## src/rtl/falling_edge_sipo_deserializer_if.sv

```systemverilog
// Bundles the serial input, the word handoff handshake and the status flags
// of the falling-edge deserializer.
interface falling_edge_sipo_deserializer_if #(
  parameter int WIDTH = 8
);
  logic             ser_in;
  logic             ser_en;
  logic             start;
  logic             par_ready;
  logic [WIDTH-1:0] par_out;
  logic             par_valid;
  logic             busy;
  logic             overrun;

  modport master (
    output ser_in, ser_en, start, par_ready,
    input  par_out, par_valid, busy, overrun
  );

  modport slave (
    input  ser_in, ser_en, start, par_ready,
    output par_out, par_valid, busy, overrun
  );
endinterface

```

## src/rtl/falling_edge_sipo_deserializer.sv

```systemverilog
// Serial-in/parallel-out deserializer clocked on the falling edge of clk,
// assembling WIDTH enabled bits into a word handed off via valid/ready.
module falling_edge_sipo_deserializer #(
  parameter int WIDTH     = 8,
  parameter bit MSB_FIRST = 1'b1
) (
  input  logic clk,
  input  logic async_reset_n,
  falling_edge_sipo_deserializer_if.slave bus
);

  localparam int CW = $clog2(WIDTH);

  typedef enum logic [1:0] {
    IDLE  = 2'd0,
    SHIFT = 2'd1,
    HOLD  = 2'd2
  } state_t;

  state_t           state_q, state_d;
  logic [CW-1:0]    cnt_q, cnt_d;
  logic [WIDTH-1:0] shift_q, shift_d;
  logic [WIDTH-1:0] par_out_q, par_out_d;
  logic             par_valid_q, par_valid_d;
  logic             busy_q, busy_d;
  logic             overrun_q, overrun_d;

  logic [CW-1:0]    bit_idx;
  logic [WIDTH-1:0] shift_with_bit;
  logic             last_bit;

  // Each bit is written straight to its final position; equivalent to
  // shifting, since the register is cleared at the start of every word.
  generate
    if (MSB_FIRST) begin : g_msb_first
      assign bit_idx = CW'(WIDTH - 1) - cnt_q;
    end else begin : g_lsb_first
      assign bit_idx = cnt_q;
    end
  endgenerate

  assign last_bit = (cnt_q == CW'(WIDTH - 1));

  always_comb begin
    shift_with_bit          = shift_q;
    shift_with_bit[bit_idx] = bus.ser_in;
  end

  always_comb begin
    state_d     = state_q;
    cnt_d       = cnt_q;
    shift_d     = shift_q;
    par_out_d   = par_out_q;
    par_valid_d = par_valid_q;
    overrun_d   = overrun_q;

    case (state_q)
      IDLE: begin
        if (bus.start) begin
          state_d = SHIFT;
          cnt_d   = '0;
          shift_d = '0;
        end
      end

      SHIFT: begin
        if (bus.ser_en) begin
          shift_d = shift_with_bit;
          if (last_bit) begin
            par_out_d   = shift_with_bit;
            par_valid_d = 1'b1;
            cnt_d       = '0;
            state_d     = HOLD;
          end else begin
            cnt_d = cnt_q + CW'(1);
          end
        end
      end

      HOLD: begin
        if (bus.par_ready) begin
          par_valid_d = 1'b0;
          if (bus.start) begin
            // Back-to-back handoff: the next word begins on the same edge.
            state_d = SHIFT;
            cnt_d   = '0;
            shift_d = '0;
          end else begin
            state_d = IDLE;
          end
        end else if (bus.start) begin
          overrun_d = 1'b1;
        end
      end

      default: begin
        state_d     = IDLE;
        cnt_d       = '0;
        shift_d     = '0;
        par_valid_d = 1'b0;
      end
    endcase

    busy_d = (state_d != IDLE);
  end

  always_ff @(negedge clk or negedge async_reset_n) begin
    if (!async_reset_n) begin
      state_q     <= IDLE;
      cnt_q       <= '0;
      shift_q     <= '0;
      par_out_q   <= '0;
      par_valid_q <= 1'b0;
      busy_q      <= 1'b0;
      overrun_q   <= 1'b0;
    end else begin
      state_q     <= state_d;
      cnt_q       <= cnt_d;
      shift_q     <= shift_d;
      par_out_q   <= par_out_d;
      par_valid_q <= par_valid_d;
      busy_q      <= busy_d;
      overrun_q   <= overrun_d;
    end
  end

  assign bus.par_out   = par_out_q;
  assign bus.par_valid = par_valid_q;
  assign bus.busy      = busy_q;
  assign bus.overrun   = overrun_q;

endmodule

```

## src/flat_wrapper.sv

```systemverilog
// flat-port wrapper written by rule: the top's interface ports become plain ports
module falling_edge_sipo_deserializer_flat 
#(
  parameter int WIDTH     = 8,
  parameter bit MSB_FIRST = 1'b1
)
  (clk, async_reset_n, bus_ser_in, bus_ser_en, bus_start, bus_par_ready, bus_par_out, bus_par_valid, bus_busy, bus_overrun);
  falling_edge_sipo_deserializer_if #(.WIDTH(WIDTH)) bus_i ();
  input  logic clk;
  input  logic async_reset_n;
  input wire logic [$bits(bus_i.ser_in)-1:0] bus_ser_in;
  input wire logic [$bits(bus_i.ser_en)-1:0] bus_ser_en;
  input wire logic [$bits(bus_i.start)-1:0] bus_start;
  input wire logic [$bits(bus_i.par_ready)-1:0] bus_par_ready;
  output wire logic [$bits(bus_i.par_out)-1:0] bus_par_out;
  output wire logic [$bits(bus_i.par_valid)-1:0] bus_par_valid;
  output wire logic [$bits(bus_i.busy)-1:0] bus_busy;
  output wire logic [$bits(bus_i.overrun)-1:0] bus_overrun;
  assign bus_i.ser_in = bus_ser_in;
  assign bus_i.ser_en = bus_ser_en;
  assign bus_i.start = bus_start;
  assign bus_i.par_ready = bus_par_ready;
  assign bus_par_out = bus_i.par_out;
  assign bus_par_valid = bus_i.par_valid;
  assign bus_busy = bus_i.busy;
  assign bus_overrun = bus_i.overrun;
  falling_edge_sipo_deserializer #(.WIDTH(WIDTH), .MSB_FIRST(MSB_FIRST)) u_core (.clk(clk), .async_reset_n(async_reset_n), .bus(bus_i));
endmodule
```

## config.mk

```make
export PLATFORM = ihp-sg13g2
export DESIGN_NAME = falling_edge_sipo_deserializer_flat
export DESIGN_NICKNAME = d
export VERILOG_FILES = /design/src/rtl/falling_edge_sipo_deserializer_if.sv /design/src/rtl/falling_edge_sipo_deserializer.sv /design/src/flat_wrapper.sv
export SDC_FILE = /design/constraint.sdc
export NUM_CORES = 1
export LEC_CHECK = 0
export ABC_AREA = 1
export BUFFER_PORTS_ARGS = -buffer_cell sg13g2_buf_1
export CORE_MARGIN = 20
export CORE_UTILIZATION = 45
export DETAILED_ROUTE_END_ITERATION = 10
export PLACE_DENSITY_LB_ADDON = 0.3
export RECOVER_POWER = 100
export SETUP_SLACK_MARGIN = 0.3
export SLEW_MARGIN = 20
export SYNTH_ARGS = -nofsm -noshare
export SYNTH_HDL_FRONTEND = slang
export SYNTH_SLANG_ARGS = --single-unit
```

## constraint.sdc

```tcl
create_clock -name clk -period 2 [get_ports clk]
set_input_delay 0.5 -clock clk [delete_from_list [all_inputs] [get_ports clk]]
set_output_delay 0.5 -clock clk [all_outputs]
set_load 0.01 [all_outputs]
```

==> flow_summary.json, run 1 <==
{
  "drive_gt1_share_pct": 25.5,
  "synth-warning-count": 1,
  "fillCellCount": 239,
  "violations": "setup timing",
  "critical_path.max_stage_delay_ns": 0.19,
  "syn_inst": 139,
  "fp.dieW_um": 107,
  "grt_pass1_wl_um": 6670,
  "dp_slack_ns": -0.189,
  "n_tap_cell": 0,
  "grt_max_degree": 9,
  "start_util_pct": 47.4,
  "cts.reportedPaths.clkPinSlew_ns": 0.04,
  "yosysTopAreaCellShare_pct": 55.0,
  "routedWlPerCell_um": 19.6,
  "gp_congestion": 0.472,
  "drv_fanout": 0,
  "synthFlopType": "dfrbpq_1",
  "skew_ns": 0.0184,
  "crit_fanout": 2,
  "critPathSlowestCell": "dfrbpq_1",
  "postCtsHoldBufs": 0,
  "max-slew-margin-rel_pct": 90.4,
  "worstPathRequired_ns": 1.50,
  "metal2Wirelength_um": 2490,
  "startpoint_type": "flop",
  "yosysTopAreaCell": "dfrbpq_1",
  "ant_nets": 0,
  "via_per_inst": 5.37,
  "dieHeight_um": 107,
  "hold_class": "flop to flop",
  "cts_tree": "built",
  "wl_metal4_um": 145,
  "grt.total_usage_pct": 5.37,
  "antenna_found_initial": 0,
  "synthToLayoutAreaGrowth_pct": 40.2,
  "metal3_length_um": 1670,
  "ys_types": 15,
  "yosys_register_bits": 23,
  "num_vias": 1181,
  "grt_pass1_vias": 1123,
  "clockRootBuffer": "buf_2",
  "cts_sinks": 23,
  "final_core_util_pct": 66.5,
  "regArea_mm2": 0.00113,
  "drt_iter0_markers": 128,
  "post-synth-top-count-cell": "nand2_1",
  "ir_worst_vdd_v": 0.00343,
  "insertion_delay_ns": 0.24,
  "hold_violations": 0,
  "outcome": "complete, but fails checks",
  "cp.arrival_ns": 1.53,
  "cts_buffer_depth": 2,
  "die-area_mm2": 0.0115,
  "synth_common_cells": "47 x nand2_1, 25 x nand3_1, 23 x dfrbpq_1",
  "crit_chain": "buf_2",
  "worst_slack_ns": -0.0275,
  "syn_avg_cell_area_um2": 14.7,
  "synth_nets": 145,
  "grt_overflow": 0,
  "p_leak_nw": 104,
  "multiInputGateArea_um2": 884,
  "nets": 227,
  "io_pins": 17,
  "numPortBuffers": 16,
  "synth_area_leaders": "dfrbpq_1 55%, nand2_1 17%, nand3_1 11%",
  "first_pass_iters": 4,
  "maxCapViolCount": 0,
  "antennaDiodeCount": 0,
  "setup_viol": 3,
  "end_kind": "primary output",
  "whs_ns": 0.299,
  "drv_slew": 0,
  "rows": 17,
  "dpl.hpwl_um": 2740,
  "routed_wl_um": 4310,
  "drc": 0,
  "ctsHtreeMaxLevel": 2,
  "critPathBufInv": 1,
  "fp.coreArea_mm2": 0.00432,
  "critPathKind": "flop to primary output",
  "power_mw": 1.78,
  "yosysSeqAreaShare_pct": 55.0,
  "rsz0062_at_grt": "yes",
  "syn_area_mm2": 0.00205,
  "powerDensity_mw_per_mm2": 618,
  "crit_family": "flip-flops",
  "tightestPinTransition_ns": 0.241,
  "numCtsBuffers": 5
}
==> worst min-delay path: cells and delay by family (launching register included) <==
kind / cells / cell delay (ns)
simple gates: 2 / 0.09
flops: 1 / 0.18
==> per-stage QoR <==
| stage | std cells | area, um2 | TNS (ns) |
|---|---|---|---|
| after floorplan | 139 | 2100 | 0 |
| after global placement | 171 | 2380 | -2.86 |
| after detailed placement | 171 | 2380 | -3.15 |
| after CTS | 215 | 2890 | -0.00201 |
| after global routing | 220 | 2870 | -0.702 |
| final | 220 | 2870 | -0.0353 |
==> sequential cells by signal, indices dropped and copies added, names as in the netlist <==
name,count
u_core.state_q,2
u_core.cnt_q,3
u_core.shift_q,7
u_core.bus.busy,1
u_core.bus.overrun,1
u_core.bus.par_out,8
u_core.bus.par_valid,1
==> area by class of cell <==
type	count	area share, %
timing repair buffer	55	20.1
multi-input combinational	99	30.8
clock buffer	5	1.58
sequential	23	39.5
clock inverter	24	4.55
inverter	14	3.54
==> metal layers <==
metal / vias to the layer above / GRT usage [%] / share of wire [%]
Metal1: 628 / - / -
Metal2: 518 / 14.4 / 58
Metal3: 35 / 7.87 / 39
Metal4: 0 / 0 / 3.4
Metal5: - / 0 / 0
==> cell families (layout without fill, tap and decap cells) <==
logic type	count (synthesis)	after routing	synth area share (%)
buf+inv	17	98	5.31
simple gates	89	89	35.3
compound gates	10	10	4.43
flops	23	23	55.0
==> cells in the final DEF, fill, tap and decap left out <==
master and n:
dfrbpq_1 19, inv_8 1, buf_16 1, buf_8 7, nand2b_1 7, inv_4 2
buf_1 33, o21ai_1 9, nor2b_1 1, nor2_1 5, dfrbpq_2 4, nor3_1 1
nand4_1 2, inv_2 1, nand3_1 25, nand2_1 28, a21oi_2 1, nand2_2 19
inv_1 34, buf_2 19, nor2_2 1
==> power by group <==
part,switching [mW],total [mW],internal [mW]
registers,0.0853,0.947,0.862
logic,0.308,0.577,0.269
clock network,0.164,0.251,0.0871
total,0.557,1.78,1.22
==> final timing paths <==
path / startpoint / endpoint / slack, ns / cells past startpoint
max in group asynchronous: async_reset_n / u_core.bus.par_out[7]$_DFFE_NN0P_ / 0.14 / 2
worst max register to register: u_core.cnt_q[2]$_DFFE_NN0P_ / u_core.bus.par_out[7]$_DFFE_NN0P_ / 0.93 / 6
worst min register to register: u_core.shift_q[7]$_DFFE_NN0P_ / u_core.shift_q[7]$_DFFE_NN0P_ / 0.30 / 2
worst min-delay path: u_core.shift_q[7]$_DFFE_NN0P_ / u_core.shift_q[7]$_DFFE_NN0P_ / 0.30 / 2
min in group asynchronous: async_reset_n / u_core.shift_q[6]$_DFFE_NN0P_ / 1.53 / 1
worst max-delay path: u_core.bus.par_out[2]$_DFFE_NN0P_ / bus_par_out[2] / -0.03 / 1
==> timing repair <==
| item | 4_1_cts | 5_1_grt |
|---|---|---|
| setup buffers | 16 | 5 |
| setup endpoints to repair | 53 | 34 |
| pin swaps | 21 | 14 |
| gates resized for setup | 41 | 10 |
| cloned | 0 | 0 |
No activity file was read; power rests on OpenSTA's default activity.
==> inputs of run 2 (changes only) <==
--- a/config.mk
+++ b/config.mk
@@ -7,6 +7,7 @@
 export LEC_CHECK = 0
 export ABC_AREA = 1
 export BUFFER_PORTS_ARGS = -buffer_cell sg13g2_buf_1
+export CORE_ASPECT_RATIO = 0.9
 export CORE_MARGIN = 20
 export CORE_UTILIZATION = 45
 export DETAILED_ROUTE_END_ITERATION = 10
==> flow_summary.json, run 2 (synthesized netlist as in run 1, its figures left out) <==
{
  "outcome": "complete, no violations",
  "synthToLayoutAreaGrowth_pct": 46.1,
  "wl_metal4_um": 271,
  "die-area_mm2": 0.0116,
  "cts.reportedPaths.clkPinSlew_ns": 0.02,
  "ant_nets": 0,
  "r2r_cells": 5,
  "fin_area_mm2": 0.00299,
  "antenna_found_initial": 0,
  "metal2Wirelength_um": 2720,
  "final_cell_count_no_fill": 217,
  "intPower_mw": 1.29,
  "antennaDiodeCount": 0,
  "drv_slew": 0,
  "powerDensity_mw_per_mm2": 624,
  "drt_iter0_markers": 90,
  "seqPwrFrac_pct": 51.2,
  "ctsHtreeMaxLevel": 2,
  "drv_fanout": 0,
  "tightestPinTransition_ns": 0.240,
  "start_util_pct": 48.0,
  "largest_reg_flops": 8,
  "routedWlPerCell_um": 23.1,
  "end_kind": "flop",
  "via_per_inst": 5.76,
  "clockRootBuffer": "buf_4",
  "p_leak_nw": 104,
  "swShare_pct": 31.1,
  "drc": 0,
  "n_tap_cell": 0,
  "final_cell_mix": "34 x inv_1, 29 x buf_1, 28 x nand2_1",
  "metal3_length_um": 2020,
  "hold_class": "flop to flop",
  "grt.total_usage_pct": 5.89,
  "setup_viol": 0,
  "fp.coreArea_mm2": 0.00427,
  "startpoint_type": "primary input",
  "power_mw": 1.87,
  "routed_wl_um": 5010,
  "gp_congestion": 0.467,
  "insertion_delay_ns": 0.20,
  "r2r_start": "u_core.cnt_q[2]$_DFFE_NN0P_",
  "hold_violations": 0,
  "regArea_mm2": 0.00114,
  "min_path_cells": 1,
  "grt_pass1_wl_um": 7550,
  "drive_gt1_share_pct": 27.2,
  "worstReg2RegEnd": "u_core.bus.par_out[6]$_DFFE_NN0P_",
  "r2r_setup_slack_ns": 0.93,
  "multiInputGateArea_um2": 887,
  "numCtsBuffers": 5,
  "skew_ns": 0.0103,
  "hp-start": "u_core.bus.overrun$_DFFE_NN0P_",
  "clock_power_share_pct": 15.5,
  "io_pins": 17,
  "rows": 16,
  "dieHeight_um": 104,
  "fillCellCount": 199,
  "num_vias": 1249,
  "max-slew-margin-rel_pct": 90.4,
  "maxCapViolCount": 0,
  "min_to": "u_core.bus.overrun$_DFFE_NN0P_",
  "cp.arrival_ns": 1.05,
  "fp.dieW_um": 111,
  "worstPathRequired_ns": 1.07,
  "power_frac_comb_pct": 33.3,
  "numPortBuffers": 16,
  "cts_tree": "built",
  "dpl_cell_area_mm2": 0.00235,
  "cts_buffer_depth": 2,
  "switching_power_mw": 0.582,
  "place_inst": 171,
  "grt_overflow": 0,
  "crit_fanout": 3,
  "critPathKind": "primary input to flop",
  "grt_pass1_vias": 1202,
  "nets": 224,
  "rsz0062_at_grt": "yes",
  "final_common_cell": "inv_1",
  "postCtsHoldBufs": 0,
  "grt_max_degree": 9,
  "dpl.hpwl_um": 2970,
  "cts_sinks": 23,
  "first_pass_iters": 4,
  "ir_worst_vdd_v": 0.00907
}
## run 2: changes by cell type in the layout (fill, tap and decap cells not counted), sizes merged
| cell | delta |
|---|---|
| buf | -3 |
## run 2: power by group through the flow
stage	clock [mW]	combinational [mW]	sequential (mW)
floorplan	0.0511	0.274	0.943
global placement	0.0511	0.407	0.941
detailed placement	0.0511	0.426	0.945
CTS	0.293	0.544	0.949
global route	0.329	0.681	0.968
finish	0.290	0.622	0.957
## run 2: worst max-delay path, stage by stage
cell     delay, ns
buf_16        0.05
nand2_2       0.07
nor2_2        0.12
buf_1         0.14
nand3_1       0.12
nand2_1       0.05
## run 2: through the flow
stage	utilization, %	setup slack [ns]	TNS (ns)	hold slack, ns
after floorplan	-	0.00144	0	0.262
final	70.2	0.0189	0	0.286
after detailed placement	55.1	-0.239	-3.44	0.276
after CTS	67.4	0.0279	0	0.284
after global placement	55.1	-0.202	-3.20	0.270
after global routing	70.2	-0.00831	-0.0225	0.308
## run 2: layout make-up
cell class	count	share of cell area, %
Sequential cell	23	37.9
Multi-Input combinational cell	99	29.6
Timing Repair Buffer	52	22.2
Clock inverter	24	4.36
Inverter	14	3.39
Clock buffer	5	2.42
## run 2: worst max-delay path by stage
stage	start	slack, ns	end	depth (start not counted)
6_report	bus_ser_en	0.02	u_core.bus.par_out[6]$_DFFE_NN0P_	6
5_1_grt	bus_par_ready	-0.008	u_core.shift_q[4]$_DFFE_NN0P_	7
4_1_cts	u_core.bus.par_out[0]$_DFFE_NN0P_	0.03	bus_par_out[0]	1
3_5_place_dp	bus_par_ready	-0.24	u_core.cnt_q[1]$_DFFE_NN0P_	7
3_3_place_gp	bus_par_ready	-0.20	u_core.shift_q[4]$_DFFE_NN0P_	7
2_1_floorplan	bus_ser_en	0.001	u_core.cnt_q[0]$_DFFE_NN0P_	4
## run 2: repair_timing
action | 4_1_cts | 5_1_grt
setup buffers | 10 | 8
gates resized for setup | 46 | 18
pin swaps | 15 | 6
setup endpoints to repair | 54 | 34
## run 2: layer usage
metal | part of all wire, % | vias to the layer above | track usage [%]
Metal5 | 0 | - | 0
Metal4 | 5.4 | 0 | 0.505
Metal3 | 40 | 56 | 8.55
Metal2 | 54 | 563 | 15.5
Metal1 | - | 630 | -
==> inputs of run 3 (changes only) <==
==> constraint.sdc (replaced) <==
create_clock -name clk -period 2 [get_ports clk]
set_input_delay 0.2 -clock clk [delete_from_list [all_inputs] [get_ports clk]]
set_output_delay 0.2 -clock clk [all_outputs]
set_load 0.01 [all_outputs]
==> flow_summary.json, run 3 (synthesized netlist as in run 1, its figures left out) <==
{
  "grt_pass1_vias": 985,
  "crit_chain": "buf_1, inv_4, nand2_1, nand3_1, buf_1, nand2_1, nand2_1, o21ai_1",
  "antenna_found_initial": 0,
  "cts.reportedPaths.clkPinSlew_ns": 0.03,
  "swShare_pct": 29.6,
  "grt_pass1_wl_um": 5770,
  "insertion_delay_ns": 0.20,
  "dieHeight_um": 104,
  "powerDensity_mw_per_mm2": 672,
  "crit_fanout": 4,
  "critical_path.max_stage_delay_ns": 0.15,
  "place_inst": 160,
  "switching_power_mw": 0.485,
  "n_tap_cell": 0,
  "setup_tns_ns": 0,
  "cp.arrival_ns": 0.83,
  "outcome": "complete, no violations",
  "startpoint_type": "primary input",
  "critPathSlowestCell": "nand3_1",
  "ir_worst_vdd_v": 0.00425,
  "routed_wl_um": 3580,
  "clock_power_share_pct": 17.7,
  "metal2Wirelength_um": 2030,
  "hold_violations": 0,
  "maxCapViolCount": 0,
  "power_frac_comb_pct": 24.8,
  "p_leak_nw": 122,
  "largest_reg_flops": 8,
  "worstPathRequired_ns": 1.06,
  "whs_ns": 0.288,
  "intPower_mw": 1.15,
  "metal3_length_um": 1490,
  "synthToLayoutAreaGrowth_pct": 18.9,
  "grt_overflow": 0,
  "final_common_cell": "nand2_1",
  "grt_max_degree": 9,
  "drv_fanout": 0,
  "critPathKind": "primary input to flop",
  "power_mw": 1.64,
  "path_common_cell": "nand2_1",
  "max-slew-margin-rel_pct": 91.2,
  "skew_ns": 0.00936,
  "start_util_pct": 48.0,
  "final_cell_count_no_fill": 191,
  "end_kind": "flop",
  "cts_sinks": 23,
  "grt.total_usage_pct": 4.50,
  "drc": 0,
  "cts_buffer_depth": 2,
  "first_pass_iters": 4,
  "fillCellCount": 250,
  "gp_congestion": 0.468,
  "nets": 198,
  "drive_gt1_share_pct": 8.38,
  "fp.coreArea_mm2": 0.00427,
  "numCtsBuffers": 5,
  "final_cell_mix": "47 x nand2_1, 35 x inv_1, 25 x nand3_1",
  "die-area_mm2": 0.0116,
  "num_vias": 1013,
  "wl_metal4_um": 61,
  "final_core_util_pct": 57.1,
  "hold_class": "flop to flop",
  "tightestPinTransition_ns": 0.220,
  "ctsHtreeMaxLevel": 2,
  "routedWlPerCell_um": 18.8,
  "seqPwrFrac_pct": 57.5,
  "ant_nets": 0,
  "cts_tree": "built",
  "via_per_inst": 5.30,
  "fp.dieW_um": 111,
  "clockRootBuffer": "buf_4",
  "setup_viol": 0,
  "drt_iter0_markers": 109,
  "io_pins": 17,
  "rows": 16,
  "numPortBuffers": 16,
  "rsz0062_at_grt": "no",
  "antennaDiodeCount": 0,
  "drv_slew": 0,
  "dpl.hpwl_um": 2700
}
-- run 3: changes by cell type in the layout (fill, tap and decap cells not counted), sizes merged --
cell  previous run  this run
buf             57        31
-- run 3: worst paths after layout --
kind	slack, ns	startpoint	to	depth (start not counted)
max reg2reg	1.02	u_core.state_q[0]$_DFF_NN0_	u_core.bus.par_out[4]$_DFFE_NN0P_	8
max	0.23	bus_par_ready	u_core.cnt_q[1]$_DFFE_NN0P_	8
min in group asynchronous	1.29	async_reset_n	u_core.shift_q[7]$_DFFE_NN0P_	1
max in group asynchronous	0.42	async_reset_n	u_core.state_q[0]$_DFF_NN0_	2
min	0.29	u_core.bus.overrun$_DFFE_NN0P_	u_core.bus.overrun$_DFFE_NN0P_	1
min reg2reg	0.29	u_core.bus.overrun$_DFFE_NN0P_	u_core.bus.overrun$_DFFE_NN0P_	1
-- run 3: repair_timing --
action,4_1_cts,5_1_grt
setup buffers,1,2
pin swaps,1,4
hold buffers,0,0
setup endpoints to repair,9,20
gates resized for setup,1,21
-- run 3: worst max-delay path: cells and delay by family --
kind / cells / cell delay [ns]
AND/OR/NAND/NOR: 4 / 0.35
buffers and inverters: 3 / 0.23
AO/OA/AOI/OAI: 1 / 0.04
-- run 3: power by group through the flow --
stage / clock [mW] / combinational, mW / sequential (mW)
2_1_floorplan: 0.0511 / 0.268 / 0.939
3_3_place_gp: 0.0511 / 0.399 / 0.936
3_5_place_dp: 0.0511 / 0.396 / 0.942
4_1_cts: 0.292 / 0.407 / 0.934
5_1_grt: 0.320 / 0.463 / 0.954
6_report: 0.290 / 0.406 / 0.940
-- run 3: routing by layer --
| metal | up-vias | GRT usage [%] | share of wire, % |
|---|---|---|---|
| Metal1 | 568 | - | - |
| Metal5 | - | 0 | 0 |
| Metal4 | 0 | 0 | 1.7 |
| Metal3 | 14 | 6.55 | 42 |
| Metal2 | 431 | 12.2 | 57 |
-- run 3: layout make-up --
type	count	area (um2)	share of cell area, %
clock buffer	5	72.6	2.98
clock inverter	24	131	5.37
inverter	14	88.9	3.65
multi-input combinational	99	809	33.2
sequential	23	1140	46.6
timing repair buffer	26	198	8.12
-- run 3: through the flow --
stage               area, um2  setup slack [ns]
finish                   2430             0.234
global route             2430             0.187
CTS                      2420             0.308
detailed placement       2210            0.0820
global placement         2210             0.114
floorplan                2060             0.301
